$ cat src/rtl/mmio_console_pkg.sv
// Shared types and constants for the MMIO console responder.
package mmio_console_pkg;

    localparam logic [15:0] DEF_HEX_ADDR  = 16'h1000;
    localparam logic [15:0] DEF_STR_ADDR  = 16'h1002;
    localparam logic [15:0] DEF_STAT_ADDR = 16'h1004;
    localparam logic [7:0]  ASCII_NL      = 8'h0A;

    typedef enum logic [2:0] {
        StIdle,
        StHex,
        StFetch,
        StWait,
        StEmit,
        StNl,
        StDone
    } state_e;

    function automatic logic [7:0] nib2ascii(input logic [3:0] n);
        // 8'h57 is 'a' - 10
        return (n < 4'd10) ? (8'h30 + {4'h0, n}) : (8'h57 + {4'h0, n});
    endfunction

endpackage

$ cat src/rtl/mmio_console.sv
// MMIO console: prints hex values and RAM strings written by the CPU onto a byte stream.
module mmio_console
    import mmio_console_pkg::*;
#(
    parameter logic [15:0] HEX_ADDR  = DEF_HEX_ADDR,
    parameter logic [15:0] STR_ADDR  = DEF_STR_ADDR,
    parameter logic [15:0] STAT_ADDR = DEF_STAT_ADDR,
    parameter int unsigned MAX_CHARS = 512
) (
    input  logic        clk,
    input  logic        reset,
    input  logic [15:0] i_mem_addr,
    input  logic        i_mem_rd,
    input  logic        i_mem_wr,
    input  logic [15:0] i_mem_wrdata,
    output logic [15:0] o_mem_rddata,
    output logic [15:0] o_dma_addr,
    output logic        o_dma_rd,
    input  logic [15:0] i_dma_rddata,
    output logic [7:0]  o_char,
    output logic        o_char_valid,
    input  logic        i_char_ready,
    output logic        o_busy,
    output logic        o_done
);

    localparam int unsigned CntW = $clog2(MAX_CHARS + 1);
    localparam logic [CntW-1:0] CntLast = CntW'(MAX_CHARS - 1);

    state_e          state_q, state_d;
    logic [15:0]     value_q, value_d;
    logic [1:0]      nib_q, nib_d;
    logic [15:0]     ptr_q, ptr_d;
    logic [CntW-1:0] cnt_q, cnt_d;
    logic [7:0]      char_q, char_d;
    logic            overrun_q, overrun_d;
    logic            trunc_q, trunc_d;
    logic [15:0]     rddata_q, rddata_d;

    logic hex_wr, str_wr, stat_rd, handshake, trunc_set, busy;
    logic [3:0] nibble;

    assign hex_wr    = i_mem_wr && (i_mem_addr == HEX_ADDR);
    assign str_wr    = i_mem_wr && (i_mem_addr == STR_ADDR);
    assign stat_rd   = i_mem_rd && (i_mem_addr == STAT_ADDR);
    assign handshake = o_char_valid && i_char_ready;
    assign busy      = (state_q != StIdle);

    always_comb begin
        unique case (nib_q)
            2'd0:    nibble = value_q[15:12];
            2'd1:    nibble = value_q[11:8];
            2'd2:    nibble = value_q[7:4];
            default: nibble = value_q[3:0];
        endcase
    end

    always_comb begin
        state_d   = state_q;
        value_d   = value_q;
        nib_d     = nib_q;
        ptr_d     = ptr_q;
        cnt_d     = cnt_q;
        char_d    = char_q;
        trunc_set = 1'b0;
        case (state_q)
            StIdle: begin
                if (hex_wr) begin
                    value_d = i_mem_wrdata;
                    nib_d   = 2'd0;
                    state_d = StHex;
                end else if (str_wr) begin
                    ptr_d   = {i_mem_wrdata[15:1], 1'b0};
                    cnt_d   = '0;
                    state_d = StFetch;
                end
            end
            StHex: begin
                if (handshake) begin
                    nib_d = nib_q + 2'd1;
                    if (nib_q == 2'd3) state_d = StNl;
                end
            end
            StFetch: state_d = StWait;
            StWait: begin
                // A null word ends the string without emitting anything.
                if (i_dma_rddata == 16'h0000) begin
                    state_d = StNl;
                end else begin
                    char_d  = i_dma_rddata[7:0];
                    state_d = StEmit;
                end
            end
            StEmit: begin
                if (handshake) begin
                    ptr_d = ptr_q + 16'd2;
                    cnt_d = cnt_q + CntW'(1);
                    if (cnt_q == CntLast) begin
                        trunc_set = 1'b1;
                        state_d   = StNl;
                    end else begin
                        state_d = StFetch;
                    end
                end
            end
            StNl:    if (handshake) state_d = StDone;
            StDone:  state_d = StIdle;
            default: state_d = StIdle;
        endcase
    end

    // A set event in the same cycle as a status read wins over the clear.
    always_comb begin
        overrun_d = overrun_q;
        trunc_d   = trunc_q;
        if (stat_rd) begin
            overrun_d = 1'b0;
            trunc_d   = 1'b0;
        end
        if ((hex_wr || str_wr) && busy) overrun_d = 1'b1;
        if (trunc_set) trunc_d = 1'b1;
        rddata_d = stat_rd ? {13'b0, trunc_q, overrun_q, busy} : 16'h0000;
    end

    always_ff @(posedge clk or posedge reset) begin
        if (reset) begin
            state_q   <= StIdle;
            value_q   <= 16'h0000;
            nib_q     <= 2'd0;
            ptr_q     <= 16'h0000;
            cnt_q     <= '0;
            char_q    <= 8'h00;
            overrun_q <= 1'b0;
            trunc_q   <= 1'b0;
            rddata_q  <= 16'h0000;
        end else begin
            state_q   <= state_d;
            value_q   <= value_d;
            nib_q     <= nib_d;
            ptr_q     <= ptr_d;
            cnt_q     <= cnt_d;
            char_q    <= char_d;
            overrun_q <= overrun_d;
            trunc_q   <= trunc_d;
            rddata_q  <= rddata_d;
        end
    end

    always_comb begin
        case (state_q)
            StHex:   o_char = nib2ascii(nibble);
            StEmit:  o_char = char_q;
            StNl:    o_char = ASCII_NL;
            default: o_char = 8'h00;
        endcase
    end

    assign o_char_valid = (state_q == StHex) || (state_q == StEmit) || (state_q == StNl);
    assign o_dma_rd     = (state_q == StFetch);
    assign o_dma_addr   = ptr_q;
    assign o_busy       = busy;
    assign o_done       = (state_q == StDone);
    assign o_mem_rddata = rddata_q;

endmodule

$ cat config.mk
export PLATFORM = asap7
export DESIGN_NAME = mmio_console
export DESIGN_NICKNAME = d
export VERILOG_FILES = /design/src/rtl/mmio_console_pkg.sv /design/src/rtl/mmio_console.sv
export SDC_FILE = /design/constraint.sdc
export NUM_CORES = 1
export LEC_CHECK = 0
export BUFFER_PORTS_ARGS = -buffer_cell BUFx4_ASAP7_75t_R
export CELL_PAD_IN_SITES_DETAIL_PLACEMENT = 0
export CELL_PAD_IN_SITES_GLOBAL_PLACEMENT = 1
export CORE_MARGIN = 1
export CORE_UTILIZATION = 46
export CORNER = TC
export CTS_CLUSTER_SIZE = 24
export DETAILED_ROUTE_END_ITERATION = 8
export PLACE_DENSITY = 0.84
export SLEW_MARGIN = 20
export SYNTH_ARGS = -nofsm -noshare
export SYNTH_HDL_FRONTEND = slang
export SYNTH_SLANG_ARGS = --single-unit
$ cat constraint.sdc
# times in ps, capacitances in fF
create_clock -name clk -period 905 [get_ports clk]
set_clock_uncertainty 20 [all_clocks]
set_input_delay 45.25 -clock clk [delete_from_list [all_inputs] [get_ports clk]]
set_output_delay 45.25 -clock clk [all_outputs]
set_load 1 [all_outputs]
==> summary.md <==
| Metric | Value |
|---|---|
| Outcome | `finished clean` |
| Max clock buf depth | `2` |
| Sink Count | `59` |
| Syn-to-layout area delta | `27.4%` |
| Largest cells by area after synthesis | `DFFASRHQNx1 (41%), OA21x2 (7.7%), AO21x1 (7.0%)` |
| Vias in the first global route | `4,106` |
| Leakage Power | `52.2 nW` |
| Root Driver | `BUFx4` |
| Nature of the critical path endpoint | `output port` |
| Worst-case vdd ir drop | `0.00211 V` |
| FILL cells | `645` |
| Fin crit period | `460 ps` |
| Post-synthesis sequential area ratio | `41.3%` |
| Asr flop ratio synth | `100%` |
| Worst-Skew Late Latency | `61 ps` |
| # Post-CTS Setup Buffers | `0` |
| Fin. Hold Viols | `0` |
| WS Path Type | `reg -> out` |
| Critical path's largest stage delay | `108 ps` |
| Worst R2R Setup Slack | `503 ps` |
| CP max-delay cell | `DFFASRHQNx1` |
| Post-synth top cells | `DFFASRHQNx1 (59), INVx1 (51), AO21x1 (43), OA21x2 (41), NAND2x1 (36)` |
| Row cnt | `39` |
| CP Max Fanout | `15` |
| Most frequent cell after synthesis | `DFFASRHQNx1` |
| Area leader, netlist | `DFFASRHQNx1` |
| Count of final max-slew check failures | `0` |
| Antenna Cells | `0` |
| Syn avg cell area | `0.131 sq um` |
| Hold Slack | `5.73 ps` |
| Via count | `4,321` |
| Clk slew on worst S/H paths | `21 ps` |
| Worst EP arrival | `395 ps` |
| Initial Util | `47.6%` |
| Depth of the CTS H-tree | `3` |
| Io pins | `97` |
| Mapped cell area | `54.1 sq um` |
| Crit path depth | `7` |
| Synth Instances | `414` |
| Cell family with most CP delay | `flip-flops` |
| Final period util | `50.9%` |
| CTS tree | `built` |
| Setup tns final | `0 ps` |
| CP Cell Sequence | `INVx1 > OAI21x1 > AO21x1 > OA21x2 > XNOR2x2 > OAI22x1 > BUFx4` |
| Max Cap Violations | `0` |
| Slew headroom | `36.2%` |
| CTS-repair resized insts | `0` |
| Setup violators final | `0` |
| CP Buf/Inv Count | `2` |
| Grt ovf | `0` |
| Total power | `0.394 mW` |
| Port bufs | `82` |
| Worst endpoint required time | `840 ps` |
| First-pass GRT wire length | `1960 microns` |
| Unique cell type count in the Yosys netlist | `32` |
| Detailed Route WL | `1220 microns` |
| Total clock buffers created by CTS | `9` |
| Depth of the worst register-to-register path | `7` |
| Post-synth top area share | `41.3%` |
| Layout Cells excl Fill | `652` |
| Placed Cells | `612` |
| FMAX | `2170 MHz` |
| Post-synthesis register bit count | `59` |
| Worst hold start | `i_dma_rddata[3]` |
| Final Wtd Congestion | `0.569` |
| Hold Path Class | `in -> reg` |
| Reg-to-Reg End | `state_q[0]` |
| Placed wire-length estimate | `903 microns` |
| Nets | `622` |
| CP Launch Type | `flop` |
| RR Startpoint | `state_q[2]` |
| Core area | `114 sq um` |
| Pre-Repair DR Iteration Count | `3` |
| DR iter-0 viols | `119` |
| Layout cell share with drive strength beyond 1 | `35.4%` |
| PwrDens | `5720 nW/um^2` |
| WHS Endpoint | `char_q[3]` |
| DRC viols | `0` |
| Worst slew pin tran | `204 ps` |
| Synth Flop Type | `DFFASRHQNx1` |
| Die Y | `12.8 microns` |
| Die Span X | `12.8 microns` |
| Die ar. | `165 sq um` |
| Global Route Usage Sum | `9.19%` |
| Ys Warns | `1` |
| Largest net degree at the start of global routing | `60` |
| DR WL/cell | `1.87 microns` |
| Final ANT Viol Nets | `0` |
| Hold path depth | `3` |
| Drt via density | `6.63` |
| RSZ-0062 raised after global routing | `no` |
[area by class of cell]
class / instances / area (sq um) / share of cell area (%)
Tie cell: 73 / 3.19 / 4.63
Clock buffer: 14 / 1.81 / 2.62
Clock inverter: 2 / 0.146 / 0.212
Multi-Input combinational cell: 266 / 26.5 / 38.5
Inverter: 51 / 2.25 / 3.26
Sequential cell: 59 / 22.4 / 32.5
Timing Repair Buffer: 109 / 10.4 / 15.1
Tap cell: 78 / 2.27 / 3.30
[registers in the layout, indices dropped and copies added, names as in the netlist]
name / cells
value_q: 16
o_dma_addr: 15
cnt_q: 10
char_q: 8
o_mem_rddata: 3
state_q: 3
nib_q: 2
overrun_q: 1
trunc_q: 1
[where the power goes]
part           switching [mW]  internal, mW  total (mW)
sequential             0.0320        0.0993       0.131
clock                  0.0291        0.0381      0.0672
combinational          0.0884         0.107       0.195
total                   0.149         0.244       0.394
[cells in the final DEF (no fill, tap or decap), types with 2 or more instances in the layout]
cell type | netlist | routed
AND2x2 | 7 | 7
AND3x1 | 13 | 13
AND4x1 | 7 | 7
AO21x1 | 43 | 43
AO22x1 | 8 | 8
AO32x1 | 4 | 4
AOI21x1 | 9 | 9
BUFx10 | 0 | 4
BUFx2 | 29 | 25
BUFx3 | 4 | 3
BUFx4 | 0 | 91
DFFASRHQNx1 | 59 | 59
INVx1 | 51 | 50
INVx3 | 0 | 2
NAND2x1 | 36 | 36
NOR2x1 | 18 | 18
OA211x2 | 8 | 8
OA21x2 | 41 | 41
OAI21x1 | 12 | 12
OAI22x1 | 2 | 2
OR2x2 | 14 | 14
OR3x1 | 17 | 17
OR4x1 | 10 | 10
OR5x1 | 8 | 8
TIEHIx1 | 1 | 59
TIELOx1 | 1 | 14
XNOR2x2 | 2 | 2
[timing repair]
action / CTS / global route
endpoints found under the setup margin: 0 / 0
hold buffers: 23 / 1
endpoints found under the hold margin: 24 / 2
[worst min-delay path, cell delays in order]
cell and delay, ps:
BUFx4 23, AND4x1 16, AO21x1 17
[stage by stage]
stage / area [sq um] / utilization, % / worst slack [ps]
floorplan: 57.2 / - / 582
detailed placement: 65.2 / 57.3 / 512
finish: 68.9 / 60.6 / 445
global route: 68.9 / 60.6 / 427
global placement: 65.2 / 57.3 / 512
CTS: 68.8 / 60.5 / 446
[cell families (layout without fill, tap and decap cells)]
family / count (synthesis) / in the layout / synth area share [%]
other cells: 2 / 73 / 0.162
compound gates: 129 / 129 / 25.0
buf+inv: 87 / 176 / 9.49
flops: 59 / 59 / 41.3
simple gates: 135 / 135 / 23.5
xor+xnor: 2 / 2 / 0.593
[how the worst max path moves through the flow]
stage	start	slack, ps	endpoint
global route	nib_q[1]	427	o_char[0]
CTS	nib_q[1]	446	o_char[0]
global placement	i_mem_addr[5]	512	nib_q[1]
floorplan	cnt_q[3]	582	state_q[0]
finish	nib_q[1]	445	o_char[0]
detailed placement	i_mem_addr[5]	512	nib_q[1]
[routing by layer]
metal  up-vias  track usage, %  wire, microns
M7           -               0              0
M6           0               0              0
M5           0            2.94             46
M4          67            3.07            122
M3         266            17.6            581
M2        2345            21.6            466
M1        1643               -              -
Power figures use the tool's default switching activity.
